==> src/rtl/inv_mix_columns_serial.sv <==
// Byte-serial AES InvMixColumns engine.
//
// Accepts one 4-byte column (s0..s3, row 0 first), accumulating each output
// row on the fly as bytes arrive. Once s3 is in, it emits r0..r3 serially.
// Input and output phases never overlap. With bypass latched on s0, the
// column passes through unchanged (final decrypt round).
//
// Ports:
//   clk, rst        - clock and synchronous active-high reset
//   in_valid        - in_byte carries a valid state byte
//   in_ready        - block accepts a byte this cycle
//   in_byte         - column byte s0..s3
//   bypass          - sampled with s0; 1 = pass the column unchanged
//   out_valid       - out_byte carries a valid result byte
//   out_ready       - downstream accepts out_byte this cycle
//   out_byte        - result byte r0..r3
//   out_last        - high with r3 of every column
//   out_block_last  - high with r3 of the last column of the state
module inv_mix_columns_serial #(
    parameter int unsigned COLS_PER_BLOCK = 4
) (
    input  logic       clk,
    input  logic       rst,
    input  logic       in_valid,
    output logic       in_ready,
    input  logic [7:0] in_byte,
    input  logic       bypass,
    output logic       out_valid,
    input  logic       out_ready,
    output logic [7:0] out_byte,
    output logic       out_last,
    output logic       out_block_last
);

    localparam int unsigned ColW = (COLS_PER_BLOCK > 1) ? $clog2(COLS_PER_BLOCK) : 1;
    localparam logic [ColW-1:0] ColLast = ColW'(COLS_PER_BLOCK - 1);

    typedef enum logic {StAcc, StEmit} state_e;

    state_e          state_q;
    logic [1:0]      in_idx_q;
    logic [1:0]      out_idx_q;
    logic [ColW-1:0] col_q;
    logic [7:0]      acc_q [4];
    logic            bypass_q;

    function automatic logic [7:0] xtime(input logic [7:0] b);
        return {b[6:0], 1'b0} ^ (b[7] ? 8'h1b : 8'h00);
    endfunction

    logic [7:0] x2, x4, x8;
    logic [7:0] m09, m0b, m0d, m0e;
    logic [7:0] prod [4];
    logic       byp_eff;

    always_comb begin
        x2  = xtime(in_byte);
        x4  = xtime(x2);
        x8  = xtime(x4);
        m09 = x8 ^ in_byte;
        m0b = x8 ^ x2 ^ in_byte;
        m0d = x8 ^ x4 ^ in_byte;
        m0e = x8 ^ x4 ^ x2;
        // Inverse matrix is circulant: M[r][k] depends only on (k - r) mod 4.
        for (int r = 0; r < 4; r++) begin
            prod[r] = 8'h00;
            unique case (2'(in_idx_q - 2'(r)))
                2'd0: prod[r] = m0e;
                2'd1: prod[r] = m0b;
                2'd2: prod[r] = m0d;
                2'd3: prod[r] = m09;
                default: prod[r] = 8'h00;
            endcase
        end
        // s0 carries its own bypass flag; later bytes use the latched copy.
        byp_eff = (in_idx_q == 2'd0) ? bypass : bypass_q;
    end

    always_ff @(posedge clk) begin
        if (rst) begin
            state_q   <= StAcc;
            in_idx_q  <= 2'd0;
            out_idx_q <= 2'd0;
            col_q     <= '0;
            bypass_q  <= 1'b0;
            for (int r = 0; r < 4; r++) acc_q[r] <= 8'h00;
        end else begin
            unique case (state_q)
                StAcc: begin
                    if (in_valid) begin
                        if (in_idx_q == 2'd0) bypass_q <= bypass;
                        for (int r = 0; r < 4; r++) begin
                            if (byp_eff) begin
                                if (in_idx_q == 2'(r)) acc_q[r] <= in_byte;
                            end else if (in_idx_q == 2'd0) begin
                                acc_q[r] <= prod[r];
                            end else begin
                                acc_q[r] <= acc_q[r] ^ prod[r];
                            end
                        end
                        in_idx_q <= in_idx_q + 2'd1;
                        if (in_idx_q == 2'd3) begin
                            state_q   <= StEmit;
                            out_idx_q <= 2'd0;
                        end
                    end
                end
                StEmit: begin
                    if (out_ready) begin
                        out_idx_q <= out_idx_q + 2'd1;
                        if (out_idx_q == 2'd3) begin
                            state_q <= StAcc;
                            col_q   <= (col_q == ColLast) ? '0 : col_q + ColW'(1);
                        end
                    end
                end
                default: state_q <= StAcc;
            endcase
        end
    end

    assign in_ready       = (state_q == StAcc);
    assign out_valid      = (state_q == StEmit);
    assign out_byte       = out_valid ? acc_q[out_idx_q] : 8'h00;
    assign out_last       = out_valid && (out_idx_q == 2'd3);
    assign out_block_last = out_last && (col_q == ColLast);

endmodule

==> config.mk <==
export PLATFORM = ihp-sg13g2
export DESIGN_NAME = inv_mix_columns_serial
export DESIGN_NICKNAME = d
export VERILOG_FILES = /design/src/rtl/inv_mix_columns_serial.sv
export SDC_FILE = /design/constraint.sdc
export NUM_CORES = 1
export LEC_CHECK = 0
export ABC_AREA = 1
export BUFFER_PORTS_ARGS = -buffer_cell sg13g2_buf_2
export CAP_MARGIN = 20
export CORE_ASPECT_RATIO = 1.4
export CORE_MARGIN = 20
export CORE_UTILIZATION = 68
export DETAILED_ROUTE_END_ITERATION = 6
export PLACE_DENSITY = 0.95
export SLEW_MARGIN = 10
export SYNTH_ARGS = -nofsm -noshare
export SYNTH_HDL_FRONTEND = slang
export SYNTH_SLANG_ARGS = --single-unit
==> constraint.sdc <==
create_clock -name clk -period 3.14 [get_ports clk]
set_input_delay 0.628 -clock clk [delete_from_list [all_inputs] [get_ports clk]]
set_output_delay 0.628 -clock clk [all_outputs]
set_load 0.05 [all_outputs]
# Yosys cells after proc, flatten, opt, wreduce, memory -nomap -nowiden
# Memories as Yosys holds them, arrays and structs flattened. A register that Yosys moved wholly into a read port is not among the register bits.
# Index checks and enable logic that the tools add are counted.
# totals
memories	1
regBits	8
output_inout_bits	12
ramBits	32
# memory_table
memory	depth	width	rd	rd_clocked_by_memory_dff	wr	line	source
acc_q	4	8	5	1	4	44	logic [7:0] acc_q [4];
# op_classes
bitwise_logic	26
add_sub_neg	6
n_reduce_logical	9
n_mux	69
eq_ne	17
# op_table
operator	count
$pmux W8 S4	4
$mux W8	13
$xor A8 B8 Y8	10
$mux W1	41
$xor A8 B5 Y8	3
$eq A2 B2 Y1 const B	10
$mux W5	3
$mux W2	6
$or A1 B1 Y1	12
$eq A2 B1 Y1 const B	4
$logic_not A2 Y1	4
$add A2 B1 Y2 const B	3
$reduce_and A3 Y1	2
$ne A2 B2 Y1 const B	2
$pmux W2 S2	1
$sub A2 B2 Y2 const B	2
$logic_and A1 B1 Y1	2
$ne A2 B1 Y1 const B	1
$pmux W1 S2	1
$reduce_and A2 Y1	1
$sub A2 B1 Y2 const B	1
$not A1 Y1	1

# Logic depth before layout (Yosys ltp)
# Gate-level depths: netlist of the first run.
# logic_depth
word_depth	11
depth_mapped	18
ltp_nobuf	17

# Worst setup path after synthesis of the first run
# OpenSTA, ideal clock, no wires.
# synth_path
path_type	input port to flip-flop
startpoint	input in_byte[0]
endpoint	memory acc_q[1][3]
setup_time_ns	0.118
path_slack_ns	1.286
arrival_time_ns	1.735
cell_stages	11
t_required_ns	3.022
path_cell_list	buf_8 -> xnor2_1 -> xnor2_1 -> xnor2_1 -> xnor2_1 -> nand2_1 -> nand2_2 -> xnor2_1 -> nand2_1 -> nand2_1 -> nand2_2
# synth_rtl
item	line	source
from (decl)	26	input logic [7:0] in_byte,
to (decl)	44	

==> results.yml, run 1 <==
outcome:
  outcome: "finished clean"
clocking:
  clk_path_buf_depth: 2
  cts.htree.levels: 3
  numCtsBuffers: 9
  cts_tree: "built"
  clkLatencyLatePin_ns: 0.23
  cts.clk_slew.worst_paths_ns: 0.04
  clock_sinks: 42
  cts_hold_buf: 0
  clock-root-buffer: "buf_4"
  cts_resized: 0
  cts_setup_buffers: 0
min_path:
  min-delay-start: "acc_q[2][5]"
  hp-class: "reg -> reg"
  hold_path_end: "acc_q[2][5]"
  holdPathStages: 2
die:
  die-height_microns: 165
  die_area_sq_mm: 0.0213
  ioPinCount: 25
  nWellTaps: 0
  dieWidth_microns: 129
  placementRows: 32
  start_util_pct: 70.6
  core-area_sq_mm: 0.0107
cells_and_area:
  utilization_pct: 75.7
  multi_input_area_sq_mm: 0.00479
  seqCellArea_sq_mm: 0.00206
  final_common_cell: "nand2_1"
  fill_cells: 554
  final_area_sq_mm: 0.00813
  drive_gt1_share_pct: 5.80
  instances_no_fill: 759
  n_antenna_cell: 0
  fin_nets: 768
  syn_to_final_growth_pct: 7.30
  final_cell_mix: "nand2_1 (200), a21oi_1 (79), inv_1 (64)"
placed_design:
  post-place-ws_ns: 0.681
  placedCellCount: 744
  dpl.hpwl_mm: 13.7
  globalplace.congestion: 0.465
  place_area_sq_mm: 0.00797
  port_buffers: 24
worst_setup_path:
  worstPathRequired_ns: 3.25
  r2r-end: "acc_q[0][2]"
  reg2reg_slack_ns: 0.89
  path_class: "in -> reg"
  worstPathArrival_ns: 2.44
  cp-end-kind: "flop"
  critPathMaxFanout: 8
  r2r_start: "out_valid"
  startpoint_type: "primary input"
  ff2ff_path_depth: 11
logic_synthesis:
  yosys.cell_types.count: 27
  yosysWarnings: 1
  synth.area.top_cells: "dfrbpq_1 (27%), nand2_1 (19%), a21oi_1 (9.5%)"
  synth_top_cell_by_area: "dfrbpq_1"
  yosysSeqAreaShare_pct: 27.2
  synth_top_cell_area_share_pct: 27.2
  synth-seq-cells: 42
  synthCells: 677
  synth_area_per_cell_sq_um: 11.2
  netlist_area_sq_mm: 0.00758
detailed_routing:
  wirelength_mm: 16.8
  wl_metal2_mm: 8.19
  routed_via_density: 6.34
  wl_metal4_mm: 2.04
  drtAntennaViolNets: 0
  drt_iter0_drc: 402
  via_count: 4811
  drc: 0
  wl_metal3_mm: 6.52
  routedWlPerCell_microns: 22.1
  firstDrtPassIters: 4
power_and_ir_drop:
  p_per_area_mw_per_mm2: 181
  power_frac_seq_pct: 54.6
  total_power_mw: 1.47
  p_switching_mw: 0.436
  power.share.switching_pct: 29.6
  leakage_nw: 191
  clkPwrFrac_pct: 16.2
  p_int_mw: 1.04
  combPwrFrac_pct: 29.1
  peakVddDrop_mv: 2.31
timing:
  hold_violations: 0
  setup_violations: 0
  worst_slack_ns: 0.807
  fmax_mhz: 429
  final-max-slew-violation-count: 0
  fin_skew_ns: 0.00970
  holdWs_ns: 0.299
  worst_pin_slew_ns: 0.590
  fin_crit_sh_pct: 74.3
  setup_tns_ns: 0
  slew_headroom_pct: 76.5
  period_needed_ns: 2.33
  rsz0062_at_grt: "false"
  drv_fanout: 0
global_routing:
  grt_pass1_vias: 4378
  grt_pass1_wl_mm: 27.1
  overflow: 0
  grt_usage_pct: 11.2
  grt_max_degree: 9
  antenna_found_initial: 0
run:
  cap_violations: 0
## area by class of cell
class / instances / area share, %
clock buffer: 9 / 1.61
multi-input combinational: 539 / 58.9
clock inverter: 6 / 0.402
sequential: 42 / 25.3
timing repair buffer: 61 / 5.98
inverter: 60 / 4.06
tie: 42 / 3.75
## worst max-delay path: stages
cell	delay, ns
buf_2	0.06
nand2_1	0.11
nor2_1	0.09
inv_1	0.11
nor3_1	0.48
inv_1	0.31
buf_1	0.22
a21oi_1	0.19
a21oi_1	0.12
o21ai_1	0.06
o21ai_1	0.07
## per-layer routing
layer	share of wire, %	global-route usage (%)	up-vias
Metal5	0.27	0	-
Metal4	12	1.19	9
Metal3	39	14.8	321
Metal2	49	30.7	2139
Metal1	-	-	2342
## Yosys cell counts (all sizes together)
| cell type | number |
|---|---|
| a21oi | 79 |
| a221oi | 4 |
| a22oi | 16 |
| and2 | 1 |
| and3 | 1 |
| buf | 35 |
| dfrbpq | 42 |
| inv | 60 |
| nand2 | 208 |
| nand2b | 10 |
| nand3 | 28 |
| nand3b | 2 |
| nand4 | 2 |
| nor2 | 62 |
| nor2b | 1 |
| nor3 | 13 |
| o21ai | 59 |
| tiehi | 1 |
| xnor2 | 45 |
| xor2 | 8 |
## registers in the layout (all words and copies together) (netlist names), named ones only
signal and cells:
bypass_q 1, out_idx_q 2, out_valid 1, col_q 2, in_idx_q 2, acc_q 32
## logic make-up after synthesis
logic type,after synthesis,share of synthesized area [%]
buf+inv,95,9.55
other cells,1,0.0958
compound gates,158,19.6
xor+xnor,53,10.2
flops,42,27.2
simple gates,328,33.5
## power groups by stage
stage	logic [mW]	registers, mW	clock network (mW)
2_1_floorplan	0.328	0.805	0
3_3_place_gp	0.398	0.810	0
3_5_place_dp	0.414	0.813	0
4_1_cts	0.418	0.803	0.243
5_1_grt	0.472	0.807	0.265
6_report	0.428	0.804	0.239
## worst max path at each step
stage	startpoint	to	slack [ns]
6_report	in_valid	acc_q[0][2]	0.81
5_1_grt	out_valid	acc_q[0][2]	0.65
4_1_cts	in_valid	acc_q[0][2]	0.89
3_5_place_dp	in_valid	acc_q[2][0]	0.68
3_3_place_gp	in_valid	acc_q[0][0]	0.71
2_1_floorplan	in_byte[0]	acc_q[1][3]	1.29
Power figures use the tool's default switching activity.
==> inputs of run 2 (changes only) <==
CORE_UTILIZATION = 63   (was 68)
PLACE_DENSITY = 0.93   (was 0.95)
clock period = 2.4 ns   (was 3.14 ns; I/O delays follow)
==> run 2 against run 1 <==
  * Global-route usage shrank 0.61 points
  * Cell area grew 0.18%
  * Total power grew 31%
  * Clock power grew 30%
  * Worst hold slack gained 0.0087 ns
  * Non-clock buffer count grew 2
  * Utilization shrank 4.8 points
  * Wire length grew 1.6%
  * Via count shrank 1.0%
==> results.yml, run 2 (synthesized netlist as in run 1, its figures left out) <==
clocking:
  clk_path_buf_depth: 2
  cts_resized: 0
  cts_hold_buf: 0
  clock_sinks: 42
  clock-root-buffer: "buf_4"
  cts.htree.levels: 3
  cts.clk_slew.worst_paths_ns: 0.05
  cts_tree: "built"
  clkLatencyLatePin_ns: 0.24
  numCtsBuffers: 9
  cts_setup_buffers: 0
power_and_ir_drop:
  p_int_mw: 1.36
  p_per_area_mw_per_mm2: 237
  p_switching_mw: 0.573
  combPwrFrac_pct: 29.3
  leakage_nw: 239
  power.share.switching_pct: 29.7
  power_frac_seq_pct: 54.5
  peakVddDrop_mv: 4.77
  clkPwrFrac_pct: 16.1
cells_and_area:
  final_cell_mix: "nand2_1 (200), a21oi_1 (79), inv_1 (64)"
  fill_cells: 609
  final_area_sq_mm: 0.00815
  final_common_cell: "nand2_1"
  utilization_pct: 70.9
  n_antenna_cell: 0
  regMostFlops: "acc_q"
  fin_nets: 770
  largest_reg_flops: 32
  drive_gt1_share_pct: 5.78
  syn_to_final_growth_pct: 7.49
placed_design:
  post-place-ws_ns: 0.276
  port_buffers: 24
  place_area_sq_mm: 0.00798
  globalplace.congestion: 0.503
  dpl.hpwl_mm: 14.2
timing:
  hold_violations: 0
  worst_slack_ns: 0.402
  period_needed_ns: 2.00
  rsz0062_at_grt: "false"
  slew_headroom_pct: 84.6
  fin_skew_ns: 0.00921
  setup_tns_ns: 0
  fin_crit_sh_pct: 83.2
  setup_violations: 0
  drv_fanout: 0
  final-max-slew-violation-count: 0
  fmax_mhz: 501
  worst_pin_slew_ns: 0.386
worst_setup_path:
  cp-end-kind: "flop"
  path_class: "in -> reg"
  cp_slowest_cell: "xnor2_1"
  startpoint_type: "primary input"
  worstPathArrival_ns: 2.12
  path_cells: "buf_2 -> xnor2_1 -> xnor2_1 -> xnor2_1 -> xnor2_1 -> nand2_1 -> nand2_2 -> nand2_1 -> a21oi_1 -> nand2_1 -> nand2_2"
  cp_common_cell: "xnor2_1"
  path_delay_family: "XOR/XNOR gates"
  worstPathRequired_ns: 2.52
  crit_buf_inv: 1
  critPathMaxFanout: 8
  slowest_delay_ns: 0.26
global_routing:
  grt_usage_pct: 10.6
  overflow: 0
  antenna_found_initial: 0
  grt_max_degree: 9
  grt_pass1_wl_mm: 27.2
  grt_pass1_vias: 4297
die:
  die-height_microns: 170
  placementRows: 33
  ioPinCount: 25
  die_area_sq_mm: 0.0225
  nWellTaps: 0
  dieWidth_microns: 133
  core-area_sq_mm: 0.0115
  start_util_pct: 65.9
run:
  cap_violations: 0
detailed_routing:
  wirelength_mm: 17.1
  via_count: 4762
  drc: 0
  firstDrtPassIters: 6
  drt_iter0_drc: 431
  drtAntennaViolNets: 0
  routedWlPerCell_microns: 22.4
  routed_via_density: 6.26
min_path:
  hp-class: "reg -> reg"
outcome:
  outcome: "finished clean"
run 2: worst reg2reg max path, stage by stage (launching register included):
cell	delay [ns]
dfrbpq_1	0.21
inv_1	0.12
nand2_1	0.14
nor2_1	0.08
inv_1	0.11
nor3_1	0.29
buf_1	0.24
buf_1	0.20
a21oi_1	0.11
a21oi_1	0.11
o21ai_1	0.06
o21ai_1	0.05
run 2: per-layer routing:
layer | GRT usage [%] | wire length (microns) | share of wire (%) | up-vias
Metal1 | - | - | - | 2345
Metal2 | 29.5 | 8240 | 48 | 2104
Metal3 | 14.4 | 6890 | 40 | 311
Metal4 | 0.484 | 1920 | 11 | 2
Metal5 | 0 | 6 | 0.035 | -
run 2: cell type report:
type                            count  area [sq um]  area share, %
Tie cell                           42           305           3.74
Multi-Input combinational cell    539          4790           58.8
Clock inverter                      6          32.7          0.401
Sequential cell                    42          2060           25.3
Timing Repair Buffer               63           501           6.15
Clock buffer                        9           131           1.60
Inverter                           60           330           4.05
run 2: final timing paths:
path,from,to,slack [ns],depth (start not counted)
hold reg to reg,col_q[1],col_q[1],0.31,2
setup reg to reg,out_valid,acc_q[0][2],0.53,11
setup / recovery,in_byte[0],acc_q[2][3],0.40,11
hold / removal,col_q[1],col_q[1],0.31,2
run 2: power groups by stage:
| stage | Clock (mW) | Sequential [mW] | Combinational (mW) |
|---|---|---|---|
| after detailed placement | 0 | 1.06 | 0.547 |
| after floorplan | 0 | 1.05 | 0.429 |
| after global routing | 0.345 | 1.05 | 0.620 |
| final | 0.311 | 1.05 | 0.566 |
| after global placement | 0 | 1.06 | 0.524 |
| after CTS | 0.316 | 1.05 | 0.551 |
run 2: through the flow:
step                power (mW)  instances  hold slack, ns
floorplan                 1.48        718           0.271
global placement          1.58        746           0.283
detailed placement        1.61        746           0.288
CTS                       1.92        761           0.302
global route              2.02        761           0.313
finish                    1.93        761           0.307
==> inputs of run 3 (changes only) <==
clock period = 1.9 ns   (was 2.4 ns; I/O delays follow)
==> run 3 against run 2 <==
  * Die area is the same
  * Clock skew fell by 0.0039 ns
  * Sequential power rose by 27%
  * Highest routed layer unchanged
  * Cell area up 2.6%
  * Critical endpoint is now acc_q[0][6]
  * Total power up 28%
  * Worst hold slack worse by 0.010 ns
  * Cell count is 3.7% higher
==> results.yml, run 3 (synthesized netlist as in run 1, its figures left out) <==
outcome:
  outcome: "finished clean"
timing:
  period_needed_ns: 1.68
  setup_tns_ns: 0
  fin_skew_ns: 0.00530
  final-max-slew-violation-count: 0
  slew_headroom_pct: 83.4
  hold_violations: 0
  holdWs_ns: 0.297
  rsz0062_at_grt: "false"
  fin_crit_sh_pct: 88.5
  worst_pin_slew_ns: 0.416
  fmax_mhz: 595
  drv_fanout: 0
  setup_violations: 0
clocking:
  clock_sinks: 42
  clkLatencyLatePin_ns: 0.23
  cts.clk_slew.worst_paths_ns: 0.05
  cts.htree.levels: 3
  cts_tree: "built"
  clk_path_buf_depth: 2
  clock-root-buffer: "buf_4"
  cts_setup_buffers: 0
  numCtsBuffers: 9
worst_setup_path:
  startpoint_type: "primary input"
  worstPathArrival_ns: 1.78
  r2r-end: "acc_q[2][7]"
  worstPathRequired_ns: 2.00
  ff2ff_path_depth: 11
  critPathMaxFanout: 7
  r2r_start: "out_valid"
  path_class: "in -> reg"
  reg2reg_slack_ns: 0.22
  cp-end-kind: "flop"
cells_and_area:
  utilization_pct: 72.7
  syn_to_final_growth_pct: 10.3
  final_common_cell: "nand2_1"
  fin_nets: 798
  largest_reg_flops: 32
  regMostFlops: "acc_q"
  fill_cells: 572
  drive_gt1_share_pct: 5.96
  final_cell_mix: "nand2_1 (200), a21oi_1 (79), buf_1 (65)"
  n_antenna_cell: 0
die:
  ioPinCount: 25
  placementRows: 33
  start_util_pct: 65.9
  nWellTaps: 0
  core-area_sq_mm: 0.0115
  dieWidth_microns: 133
  die-height_microns: 170
  die_area_sq_mm: 0.0225
detailed_routing:
  drtAntennaViolNets: 0
  wl_metal3_mm: 7.15
  via_count: 4964
  drt_iter0_drc: 576
  drc: 0
  wirelength_mm: 17.8
  firstDrtPassIters: 5
  routed_via_density: 6.29
  wl_metal4_mm: 2.41
  wl_metal2_mm: 8.18
  routedWlPerCell_microns: 22.6
global_routing:
  grt_usage_pct: 11.2
  overflow: 0
  grt_pass1_wl_mm: 28.6
  antenna_found_initial: 0
  grt_pass1_vias: 4557
  grt_max_degree: 9
run:
  cap_violations: 0
min_path:
  holdPathStages: 2
  hold_path_end: "out_valid"
  hp-class: "in -> reg"
  min-delay-start: "rst"
placed_design:
  dpl.hpwl_mm: 14.6
  port_buffers: 24
  globalplace.congestion: 0.508
power_and_ir_drop:
  peakVddDrop_mv: 9.73
  leakage_nw: 233
  p_per_area_mw_per_mm2: 296
## run 3: what timing repair did
action	4_1_cts	5_1_grt
hold buffers	0	0
endpoints found under the setup margin	0	5
gates resized for setup	0	1
## run 3: critical path, stage by stage
cell     delay, ns
buf_2         0.08
buf_1         0.15
inv_1         0.09
nand2_1       0.06
nand3_1       0.04
nand2_1       0.17
xnor2_1       0.20
nand2_1       0.06
nand4_1       0.21
xor2_1        0.15
o21ai_1       0.11
nand2_1       0.09
## run 3: cell type report
class / instances / area, sq um / area share, %
sequential: 42 / 2060 / 24.6
clock inverter: 6 / 32.7 / 0.391
multi-input combinational: 539 / 4800 / 57.4
timing repair buffer: 91 / 708 / 8.46
tie: 42 / 305 / 3.65
clock buffer: 9 / 131 / 1.56
inverter: 60 / 330 / 3.95
## run 3: report_power, final
group	internal, mW	switching, mW	total (mW)
sequential	1.29	0.0432	1.33
combinational	0.254	0.483	0.737
clock	0.184	0.220	0.404
total	1.73	0.746	2.47
## run 3: worst max path at each step
stage	from	endpoint	slack, ns	depth (start not counted)
after floorplan	in_byte[0]	acc_q[1][3]	0.29	11
after global placement	in_byte[7]	acc_q[0][6]	0.08	12
after detailed placement	in_byte[7]	acc_q[0][6]	0.01	12
after CTS	out_valid	acc_q[1][7]	0.14	11
after global routing	out_valid	acc_q[2][7]	0.04	11
final	in_byte[7]	acc_q[0][6]	0.22	12
## run 3: metal layers
layer / share of wire (%) / global-route usage [%] / vias up
Metal4: 14 / 1.62 / 8
Metal5: 0.40 / 0 / -
Metal1: - / - / 2402
Metal3: 40 / 15.4 / 363
Metal2: 46 / 29.9 / 2191
## run 3: metrics by stage
stage | area [sq um] | std cells | setup slack (ns) | total power, mW
floorplan | 7880 | 718 | 0.294 | 1.87
global placement | 8190 | 774 | 0.0792 | 2.03
detailed placement | 8190 | 774 | 0.0137 | 2.05
CTS | 8350 | 789 | 0.140 | 2.45
global route | 8360 | 789 | 0.0437 | 2.59
finish | 8360 | 789 | 0.218 | 2.47
